[config.mk]
export PLATFORM = asap7
export DESIGN_NAME = instr_fetch
export DESIGN_NICKNAME = d
export VERILOG_FILES = /design/src/rtl/instr_fetch.sv
export SDC_FILE = /design/constraint.sdc
export NUM_CORES = 1
export LEC_CHECK = 0
export BUFFER_PORTS_ARGS = -buffer_cell BUFx4_ASAP7_75t_R
export CAP_MARGIN = 20
export CORE_UTILIZATION = 40
export CORNER = BC
export CTS_BUF_LIST = BUFx8_ASAP7_75t_R
export CTS_CLUSTER_SIZE = 40
export DETAILED_ROUTE_END_ITERATION = 10
export PLACE_DENSITY_LB_ADDON = 0.08
export SLEW_MARGIN = 10
export SYNTH_ARGS = -nofsm -noshare
export SYNTH_HDL_FRONTEND = slang
export SYNTH_SLANG_ARGS = --single-unit
[constraint.sdc]
# times in ps, capacitances in fF
create_clock -name clk -period 240 [get_ports clk]
set_input_delay 36 -clock clk [delete_from_list [all_inputs] [get_ports clk]]
set_output_delay 36 -clock clk [all_outputs]
set_load 5 [all_outputs]
[src/rtl/instr_fetch.sv]
// Instruction fetch sequencer: reads opcode and optional immediate bytes from program memory
// over a req/ack port and hands them to the core with a valid/ready handshake.
module instr_fetch #(
   parameter int unsigned       ADDR_W   = 8,
   parameter logic [ADDR_W-1:0] RESET_PC = '0
) (
   input  logic              clk,
   input  logic              rst,
   output logic              mem_req,
   output logic [ADDR_W-1:0] mem_addr,
   input  logic              mem_ack,
   input  logic [7:0]        mem_rdata,
   output logic [7:0]        instr,
   input  logic              need_imm,
   output logic [7:0]        imm,
   output logic              instr_valid,
   input  logic              instr_ready,
   input  logic              branch_taken,
   input  logic [ADDR_W-1:0] branch_target,
   output logic [ADDR_W-1:0] pc
);

   typedef enum logic [2:0] {
      StIdle,
      StOp,
      StDec,
      StImm,
      StIssue
   } state_t;

   state_t state;

   // The address is always the PC; it only changes on an ack or an issue, so it is stable
   // for the whole life of a request.
   assign mem_addr = pc;

   always_ff @(posedge clk or posedge rst) begin
      if (rst) begin
         state       <= StIdle;
         pc          <= RESET_PC;
         instr       <= 8'h00;
         imm         <= 8'h00;
         instr_valid <= 1'b0;
         mem_req     <= 1'b0;
      end else begin
         case (state)
            StIdle: begin
               state   <= StOp;
               mem_req <= 1'b1;
            end
            StOp: begin
               if (mem_ack) begin
                  instr   <= mem_rdata;
                  pc      <= pc + ADDR_W'(1);
                  state   <= StDec;
                  mem_req <= 1'b0;
               end
            end
            StDec: begin
               // instr is registered here, so the decoder output has settled
               if (need_imm) begin
                  state   <= StImm;
                  mem_req <= 1'b1;
               end else begin
                  imm         <= 8'h00;
                  state       <= StIssue;
                  instr_valid <= 1'b1;
               end
            end
            StImm: begin
               if (mem_ack) begin
                  imm         <= mem_rdata;
                  pc          <= pc + ADDR_W'(1);
                  state       <= StIssue;
                  mem_req     <= 1'b0;
                  instr_valid <= 1'b1;
               end
            end
            StIssue: begin
               if (instr_ready) begin
                  // Target replaces the already-advanced PC; no further increment.
                  pc          <= branch_taken ? branch_target : pc;
                  state       <= StOp;
                  instr_valid <= 1'b0;
                  mem_req     <= 1'b1;
               end
            end
            default: begin
               state       <= StIdle;
               instr_valid <= 1'b0;
               mem_req     <= 1'b0;
            end
         endcase
      end
   end

endmodule

==> results of run 1 <==
[layout by cell type (no fill, tap or decap), types with 5 or more instances in the layout]
cell,netlist,final
BUFx4,0,55
INVx1,31,31
DFFASRHQNx1,29,29
TIEHIx1,1,29
AO21x1,14,14
OA21x2,12,12
OR2x2,9,9
AND5x1,8,8
AOI22x1,7,7
BUFx8,0,7
AO32x1,6,6
BUFx3,1,6
NAND2x1,5,5
AND3x1,5,5
OR3x1,5,5
OAI21x1,5,5
[critical path, stage by stage (launching register included)]
cell,delay (ps)
DFFASRHQNx1,64
INVx2,28
OR3x4,47
AO32x1,28
AOI22x1,11
[cell families after synthesis]
logic type             count (synthesis)  share of synthesized area
AO/OA/AOI/OAI                         51                      0.237
buffers and inverters                 52                      0.120
flip-flops                            29                      0.451
other                                  1                    0.00180
AND/OR/NAND/NOR                       46                      0.190
[worst max-delay path by stage]
stage	startpoint	slack, ps	depth (start not counted)	endpoint
after floorplan	mem_addr[1]	70	4	mem_addr[7]
after global placement	state[2]	52	4	mem_addr[2]
after detailed placement	state[2]	49	4	mem_addr[2]
after CTS	state[2]	47	4	mem_addr[2]
after global routing	state[2]	40	4	mem_addr[2]
final	state[2]	47	4	mem_addr[2]
[per-stage QoR]
| step | setup slack, ps | total power [mW] |
|---|---|---|
| floorplan | 70.0 | 1.04 |
| global placement | 52.2 | 1.26 |
| detailed placement | 49.3 | 1.26 |
| CTS | 47.5 | 1.46 |
| global route | 40.3 | 1.50 |
| finish | 46.5 | 1.45 |
[sequential cells by signal, summed over array words and instances, names as in the netlist]
signal	count
mem_req	1
mem_addr	8
instr_valid	1
imm	8
instr	8
state	3
[layout make-up]
cell class | instances | area [µm²]
Clock inverter | 1 | 0.0583
Tap cell | 56 | 1.63
Inverter | 32 | 1.41
Clock buffer | 7 | 1.22
Multi-Input combinational cell | 97 | 10.4
Tie cell | 29 | 1.27
Timing Repair Buffer | 61 | 6.14
Sequential cell | 29 | 11.0
Fill cell | 354 | 25.7
[power groups by stage]
| stage | logic (mW) | registers (mW) | clock network [mW] |
|---|---|---|---|
| 6_report | 0.857 | 0.394 | 0.200 |
| 3_5_place_dp | 0.860 | 0.398 | 0 |
| 5_1_grt | 0.892 | 0.400 | 0.207 |
| 3_3_place_gp | 0.859 | 0.398 | 0 |
| 2_1_floorplan | 0.669 | 0.374 | 0 |
| 4_1_cts | 0.862 | 0.394 | 0.202 |
[metal layers]
layer | part of all wire | up-vias | wire [µm]
M4 | 0.11 | 34 | 59
M7 | 0 | - | 0
M1 | - | 735 | -
M2 | 0.37 | 1050 | 193
M6 | 0 | 0 | 0
M5 | 0.050 | 0 | 26
M3 | 0.47 | 141 | 243
==> impl_metrics.env, run 1 <==
export IMPL_status="finished clean"
export IMPL_drtAntennaViolNets=0
export IMPL_cp_max_fo=11
export IMPL_hold_class="input port to flop"
export IMPL_relSlewSlack=0.722
export IMPL_syn_area_per_cell_um2=0.136
export IMPL_final_core_util=0.563
export IMPL_yosys_top_cells_count="INVx1 (31), DFFASRHQNx1 (29), BUFx2 (18)"
export IMPL_power_switching_mw=0.608
export IMPL_synth_top_area_frac=0.451
export IMPL_routed_wirelength_um=522
export IMPL_syn_cell_area_um2=24.4
export IMPL_p_comb_frac=0.590
export IMPL_via_per_inst=6.28
export IMPL_ff2ff_path_depth=4
export IMPL_critPathArrivalTime_ps=214
export IMPL_synth_warnings=1
export IMPL_synth_area_leaders="DFFASRHQNx1 (45%), INVx1 (5.6%), BUFx2 (5.4%)"
export IMPL_cts_path_max_buffers=2
export IMPL_timing_rr_start="state[2]"
export IMPL_tightest_slew_ps=88.9
export IMPL_grt_use_m4=0.0314
export IMPL_startpoint_type="flop"
export IMPL_grtUsagem3=0.128
export IMPL_clkPwrFrac=0.138
export IMPL_period_needed_ps=193
export IMPL_die_w_um=9.80
export IMPL_async_flop_share=1.00
export IMPL_final_instance_count_excl_fill=312
export IMPL_port_buffers=55
export IMPL_post_cts_resized_instances=0
export IMPL_layout_drive_gt1_share=0.395
export IMPL_io_pins=56
export IMPL_cts_sinks=29
export IMPL_cts_inserted_buffers=5
export IMPL_ys_ff_latch=29
export IMPL_place_area_um2=31.8
export IMPL_die_area_um2=96.1
export IMPL_grtUsagem2=0.156
export IMPL_maxCapViolCount=0
export IMPL_final_period_utilization=0.806
export IMPL_hpwl_um=398
export IMPL_hold_depth=3
export IMPL_timing_critical_path_required_ps=261
export IMPL_dr_total_vias=1960
export IMPL_first_pass_iters=3
export IMPL_yosysMostFrequentCell="INVx1"
export IMPL_endpoint_kind="flop"
export IMPL_drtIter0Drc=48
export IMPL_drv_slew=0
export IMPL_powerDensity_nw_per_um2=43800
export IMPL_grt_util_all_layers=0.0699
export IMPL_routedWlPerCell_um=1.67
export IMPL_reg2reg_to="mem_addr[2]"
export IMPL_cts_hold_fix_buffers=0
export IMPL_core_area_um2=58.8
export IMPL_area_growth_pct=36.0
export IMPL_synth_area_leader_cell="DFFASRHQNx1"
export IMPL_syn_instance_count=179
export IMPL_fin_skew_ps=1.74
export IMPL_synth_ff_type="DFFASRHQNx1"
export IMPL_setup_viol=0
export IMPL_layout_nets=277
export IMPL_grt_max_degree=20
export IMPL_rows=28
export IMPL_die_h_um=9.80
export IMPL_irDropWorstVdd_mv=7.15
export IMPL_min_to="mem_addr[4]"
export IMPL_placedCellCount=304
export IMPL_sw_frac_of_total=0.419
export IMPL_hp_start="branch_target[4]"
export IMPL_synthDistinctLibCells=29
export IMPL_diodes=0
export IMPL_cts_post_setup_buffers_inserted=0
export IMPL_p_int_mw=0.843
export IMPL_cts_tree="built"
export IMPL_first_global_vias=1780
export IMPL_gp_congestion=0.525
export IMPL_top_usage_layer="M2"
export IMPL_path_clk_slew_ps=10
export IMPL_hold_viol=0
export IMPL_final_area_um2=33.1
export IMPL_start_util=0.414
export IMPL_setup_worst_path_class="flop to flop"
export IMPL_drc=0
export IMPL_pwr_share_seq=0.272
export IMPL_hold_ws_ps=21.0
export IMPL_clock_latency_ps=35
export IMPL_leakage_nw=17.3
export IMPL_seq_area_frac_synth=0.451
export IMPL_fin_tns_setup_ps=0
export IMPL_ctsHtreeMaxLevel=2
export IMPL_overflow=0
export IMPL_r2r_slack_ps=47
export IMPL_rsz0062_at_grt="no"
export IMPL_grt_pass1_wl_um=863
export IMPL_fmax_mhz=5170
export IMPL_root_buffer="BUFx8"
No activity file was read; power rests on OpenSTA's default activity.
==> run 2: changes to the inputs <==
==> constraint.sdc (replaced) <==
# times in ps, capacitances in fF
create_clock -name clk -period 160 [get_ports clk]
set_input_delay 24 -clock clk [delete_from_list [all_inputs] [get_ports clk]]
set_output_delay 24 -clock clk [all_outputs]
set_load 5 [all_outputs]
==> run 2 against run 1 <==
The run now ends with setup timing unresolved; sequential share of layout area fell by 1.4 points; via count rose by 2.8%; flip-flop and latch count did not move; register-to-register slack got worse by 48 ps; count of clock-buffer cells in the layout fell by 2; critical path type unchanged; critical endpoint is now mem_addr[7]; largest power group unchanged.
==> impl_metrics.env, run 2 (same netlist as run 1, synthesis figures left out) <==
export IMPL_status="finished with violations"
export IMPL_violations="setup timing"
export IMPL_rsz0062_at_grt="yes"
export IMPL_drtIter0Drc=28
export IMPL_worst_slack_ps=-1.90
export IMPL_n_fill_cell=331
export IMPL_cts_path_max_buffers=2
export IMPL_first_pass_iters=2
export IMPL_cp_num_buf_inv=0
export IMPL_via_per_inst=6.12
export IMPL_cts_inserted_buffers=5
export IMPL_layout_nets=294
export IMPL_startpoint_type="flop"
export IMPL_grt_pass1_wl_um=859
export IMPL_fmax_mhz=6180
export IMPL_diodes=0
export IMPL_drv_slew=0
export IMPL_rows=28
export IMPL_ctsHtreeMaxLevel=2
export IMPL_drc=0
export IMPL_fin_skew_ps=2.16
export IMPL_root_buffer="BUFx8"
export IMPL_critPathArrivalTime_ps=183
export IMPL_final_common_cell="BUFx4"
export IMPL_cts_sinks=29
export IMPL_port_buffers=55
export IMPL_layout_drive_gt1_share=0.451
export IMPL_path_cells="OR4x1 -> OR4x1 -> AO32x1 -> AOI22x1"
export IMPL_critPathSlowestCell="DFFASRHQNx1"
export IMPL_die_w_um=9.80
export IMPL_die_area_um2=96.1
export IMPL_hold_class="input port to flop"
export IMPL_hpwl_um=425
export IMPL_first_global_vias=1833
export IMPL_gp_congestion=0.531
export IMPL_leakage_nw=18.8
export IMPL_post_place_ws_ps=1.53
export IMPL_timing_critical_path_required_ps=181
export IMPL_path_clk_slew_ps=12
export IMPL_cp_common_cell="OR4x1"
export IMPL_io_pins=56
export IMPL_cts_tree="built"
export IMPL_cp_max_fo=6
export IMPL_tightest_slew_ps=76.5
export IMPL_overflow=0
export IMPL_powerDensity_nw_per_um2=65200
export IMPL_final_period_utilization=1.01
export IMPL_grt_max_degree=20
export IMPL_setup_viol=1
export IMPL_dr_total_vias=2014
export IMPL_setup_worst_path_class="flop to flop"
export IMPL_fin_tns_setup_ps=-1.90
export IMPL_slowest_delay_ps=44
export IMPL_area_growth_pct=42.1
export IMPL_start_util=0.414
export IMPL_crit_family="simple AND/OR/NAND/NOR gates"
export IMPL_die_h_um=9.80
export IMPL_grt_util_all_layers=0.0704
export IMPL_endpoint_kind="flop"
export IMPL_drtAntennaViolNets=0
export IMPL_hold_viol=0
export IMPL_core_area_um2=58.8
export IMPL_period_needed_ps=162
export IMPL_layout_common_cells="BUFx4 (53), INVx1 (31), DFFASRHQNx1 (29), TIEHIx1 (29), BUFx3 (21)"
export IMPL_routed_wirelength_um=547
export IMPL_hold_ws_ps=7.32
export IMPL_maxCapViolCount=0
export IMPL_routedWlPerCell_um=1.66
export IMPL_cts_hold_fix_buffers=0
export IMPL_irDropWorstVdd_mv=10.7
export IMPL_relSlewSlack=0.761
export IMPL_clock_latency_ps=36
[run 2: path summary, 6_finish.rpt]
kind / start / end / slack, ps / depth (start not counted)
worst max register to register: mem_addr[1] / mem_addr[7] / -2 / 4
worst min-delay path: branch_target[6] / mem_addr[6] / 7 / 3
max in group asynchronous: rst / mem_req / 100 / 3
min in group asynchronous: rst / imm[4] / 9 / 2
worst min register to register: mem_addr[7] / mem_addr[7] / 43 / 1
worst max-delay path: mem_addr[1] / mem_addr[7] / -2 / 4
[run 2: cell type report]
| cell class | instances | area (µm²) | area share |
|---|---|---|---|
| tap | 56 | 1.63 | 0.0472 |
| sequential | 29 | 11.0 | 0.317 |
| clock buffer | 5 | 0.875 | 0.0253 |
| multi-input combinational | 97 | 10.5 | 0.302 |
| inverter | 32 | 1.41 | 0.0408 |
| timing repair buffer | 78 | 7.77 | 0.224 |
| tie | 29 | 1.27 | 0.0366 |
| clock inverter | 3 | 0.204 | 0.00589 |
[run 2: report_power, final]
part           leakage (nW)  switching (mW)  internal, mW  total [mW]
Clock                 0.892           0.110         0.149       0.259
Sequential             3.41          0.0784         0.479       0.557
Combinational          14.5           0.761         0.680        1.44
Total                  18.8           0.949          1.31        2.26
[run 2: metal layers]
metal  part of all wire  wire length [µm]  global-route usage  vias to the layer above
M1                    -                 -                   -                      769
M2                 0.39               214               0.159                     1085
M3                 0.44               243               0.125                      132
M4                 0.12                64              0.0356                       28
M5                0.044                24              0.0279                        0
M6                    0                 0                   0                        0
M7                    0                 0                   0                        -
[run 2: per-stage QoR]
stage	util	cells	instance area, µm²	total power, mW
CTS	0.587	329	34.5	2.26
finish	0.589	329	34.6	2.26
detailed placement	0.564	318	33.2	1.98
floorplan	-	207	25.6	1.57
global placement	0.564	318	33.2	1.98
global route	0.589	329	34.6	2.32
[run 2: worst min-delay path, stage by stage]
cell and delay, ps:
BUFx4 16, OAI22x1 8, AOI22x1 7
[run 2: repair_timing]
item	in CTS	in global routing
gates cloned	0	0
resized for setup	0	7
endpoints found under the setup margin	4	24
setup buffers	3	0
pin swaps	2	2
==> run 3: changes to the inputs <==
--- a/config.mk
+++ b/config.mk
@@ -5,6 +5,7 @@
 export SDC_FILE = /design/constraint.sdc
 export NUM_CORES = 1
 export LEC_CHECK = 0
+export ABC_AREA = 1
 export BUFFER_PORTS_ARGS = -buffer_cell BUFx4_ASAP7_75t_R
 export CAP_MARGIN = 20
 export CORE_UTILIZATION = 40
==> run 3 against run 2 <==
The flow still finishes with violations (setup timing); core utilization up 1.5 points; cell area increased by 16%; register-to-register slack is essentially flat; combinational power is 24% higher; synthesized cell count is 15% higher; setup slack got worse by 1.2 ps; count of clock-buffer cells in the layout is 1 higher; via count shrank 2.8%; sequential power down 3%; die area increased by 9.4%.
==> impl_metrics.env, run 3 <==
export IMPL_synth_top_area_frac=0.403
export IMPL_drc=0
export IMPL_critPathArrivalTime_ps=184
export IMPL_async_flop_share=1.00
export IMPL_timing_critical_path_required_ps=181
export IMPL_startpoint_type="flop"
export IMPL_root_buffer="BUFx8"
export IMPL_hold_viol=0
export IMPL_final_area_um2=40.2
export IMPL_relSlewSlack=0.790
export IMPL_tightest_slew_ps=67.2
export IMPL_yosysMostFrequentCell="INVx1"
export IMPL_timing_rr_start="state[2]"
export IMPL_cts_inserted_buffers=5
export IMPL_leakage_nw=22.8
export IMPL_setup_viol=15
export IMPL_via_per_inst=5.19
export IMPL_area_growth_pct=47.3
export IMPL_fmax_mhz=6130
export IMPL_hold_class="input port to flop"
export IMPL_first_pass_iters=2
export IMPL_seq_area_frac_synth=0.403
export IMPL_hold_depth=2
export IMPL_n_fill_cell=405
export IMPL_drtIter0Drc=22
export IMPL_cts_sinks=29
export IMPL_powerDensity_nw_per_um2=65000
export IMPL_synth_area_leaders="DFFASRHQNx1 (40%), NAND2x1 (8.0%), NOR2x1 (7.4%)"
export IMPL_period_needed_ps=163
export IMPL_irDropWorstVdd_mv=14.6
export IMPL_cp_max_fo=5
export IMPL_drtAntennaViolNets=0
export IMPL_overflow=0
export IMPL_syn_instance_count=205
export IMPL_synth_ff_type="DFFASRHQNx1"
export IMPL_grt_pass1_wl_um=841
export IMPL_cts_tree="built"
export IMPL_syn_cell_area_um2=27.3
export IMPL_diodes=0
export IMPL_route_m4_wl_um=48
export IMPL_clock_latency_ps=35
export IMPL_routed_wirelength_um=513
export IMPL_path_clk_slew_ps=11
export IMPL_endpoint_kind="flop"
export IMPL_ys_ff_latch=29
export IMPL_maxCapViolCount=0
export IMPL_drv_slew=0
export IMPL_multi_input_area_um2=13.8
export IMPL_ctsHtreeMaxLevel=2
export IMPL_grt_util_all_layers=0.0640
export IMPL_hold_ws_ps=7.37
export IMPL_synthDistinctLibCells=25
export IMPL_syn_area_per_cell_um2=0.133
export IMPL_hp_start="mem_rdata[2]"
export IMPL_gp_congestion=0.516
export IMPL_layout_nets=338
export IMPL_violations="setup timing"
export IMPL_port_buffers=55
export IMPL_die_h_um=10.3
export IMPL_fin_skew_ps=1.64
export IMPL_dr_total_vias=1957
export IMPL_final_period_utilization=1.02
export IMPL_rsz0062_at_grt="yes"
export IMPL_worstSetupStartpoint="state[2]"
export IMPL_first_global_vias=1931
export IMPL_die_area_um2=105
export IMPL_hpwl_um=401
export IMPL_routedWlPerCell_um=1.36
export IMPL_synth_warnings=1
export IMPL_setup_worst_path_class="flop to flop"
export IMPL_finalPower_mw=2.61
export IMPL_fin_tns_setup_ps=-33.1
export IMPL_worst_slack_ps=-3.15
export IMPL_cts_path_max_buffers=2
export IMPL_status="finished with violations"
export IMPL_core_area_um2=66.5
export IMPL_rows=30
export IMPL_grt_max_degree=30
export IMPL_start_util=0.410
export IMPL_layout_common_cells="BUFx4 (55), INVx1 (30), DFFASRHQNx1 (29), TIEHIx1 (29), BUFx3 (28)"
export IMPL_wl_m3_um=254
export IMPL_die_w_um=10.3
export IMPL_yosys_top_cells_count="INVx1 (36), DFFASRHQNx1 (29), NAND2x1 (25)"
export IMPL_regArea_um2=11.0
export IMPL_synth_area_leader_cell="DFFASRHQNx1"
export IMPL_io_pins=56
export IMPL_layout_drive_gt1_share=0.464
export IMPL_final_common_cell="BUFx4"
export IMPL_place_area_um2=37.1
export IMPL_ff2ff_path_depth=9
export IMPL_wl_m2_um=181
-- run 3: cell count changes after synthesis, moves of 7 or more --
cell / previous run / this run
AND5x1: 8 / 0
AO21x1: 14 / 21
AOI21x1: 0 / 7
NAND2x1: 5 / 25
NOR2x1: 1 / 23
OA21x2: 12 / 3
OAI21x1: 5 / 12
OR2x2: 9 / 1
-- run 3: layer usage --
layer / share of wire / up-vias / global-route usage
M7: 0 / - / 0
M6: 0 / 0 / 0
M5: 0.055 / 0 / 0.0273
M4: 0.094 / 35 / 0.0287
M3: 0.50 / 83 / 0.129
M2: 0.35 / 1030 / 0.128
M1: - / 809 / -
-- run 3: cells by family after synthesis --
group | after synthesis | share of synthesized area
other | 1 | 0.00160
xor gates and xnor gates | 4 | 0.0235
and+or+nand+nor | 72 | 0.271
AOI/OAI and AO/OA | 45 | 0.171
DFF | 29 | 0.403
buffers and inverters | 54 | 0.130
-- run 3: final timing paths --
kind,end,slack (ps)
worst min register to register,instr_valid,40
worst max-delay path,mem_addr[1],-3
worst min-delay path,instr[2],7
max in group asynchronous,state[1],126
min in group asynchronous,instr[2],18
worst max register to register,mem_addr[1],-3
-- run 3: layout make-up --
type	count	area share
Clock inverter	2	0.00290
Tap cell	60	0.0436
Tie cell	29	0.0316
Sequential cell	29	0.274
Timing Repair Buffer	92	0.233
Inverter	37	0.0458
Clock buffer	6	0.0261
Multi-Input combinational cell	122	0.343
-- run 3: worst max-delay path: stages (launching register included) --
cell and delay, ps:
DFFASRHQNx1 42, BUFx6f 18, INVx8 8, NOR2x2 11
INVx2 8, OAI21x1 13, NAND2x2 16, BUFx6f 19
NAND2x2 7, OAI21x1 5
-- run 3: report_power, final --
| part | total [mW] | internal (mW) | switching, mW |
|---|---|---|---|
| logic | 1.79 | 0.821 | 0.968 |
| registers | 0.543 | 0.454 | 0.0889 |
| clock network | 0.277 | 0.173 | 0.103 |
| total | 2.61 | 1.45 | 1.16 |
-- run 3: timing repair --
action | CTS | global route
setup endpoints to repair | 26 | 25
pin swaps | 4 | 14
resized for setup | 6 | 16
cloned | 1 | 0
hold buffers | 0 | 0
setup buffers | 5 | 3
-- run 3: metrics by stage --
step / worst slack [ps] / std cells / util
after global placement: -0.324 / 360 / 0.558
after detailed placement: -2.81 / 360 / 0.558
after CTS: -3.84 / 374 / 0.588
after floorplan: -25.1 / 233 / -
after global routing: -9.47 / 377 / 0.604
final: -3.15 / 377 / 0.604
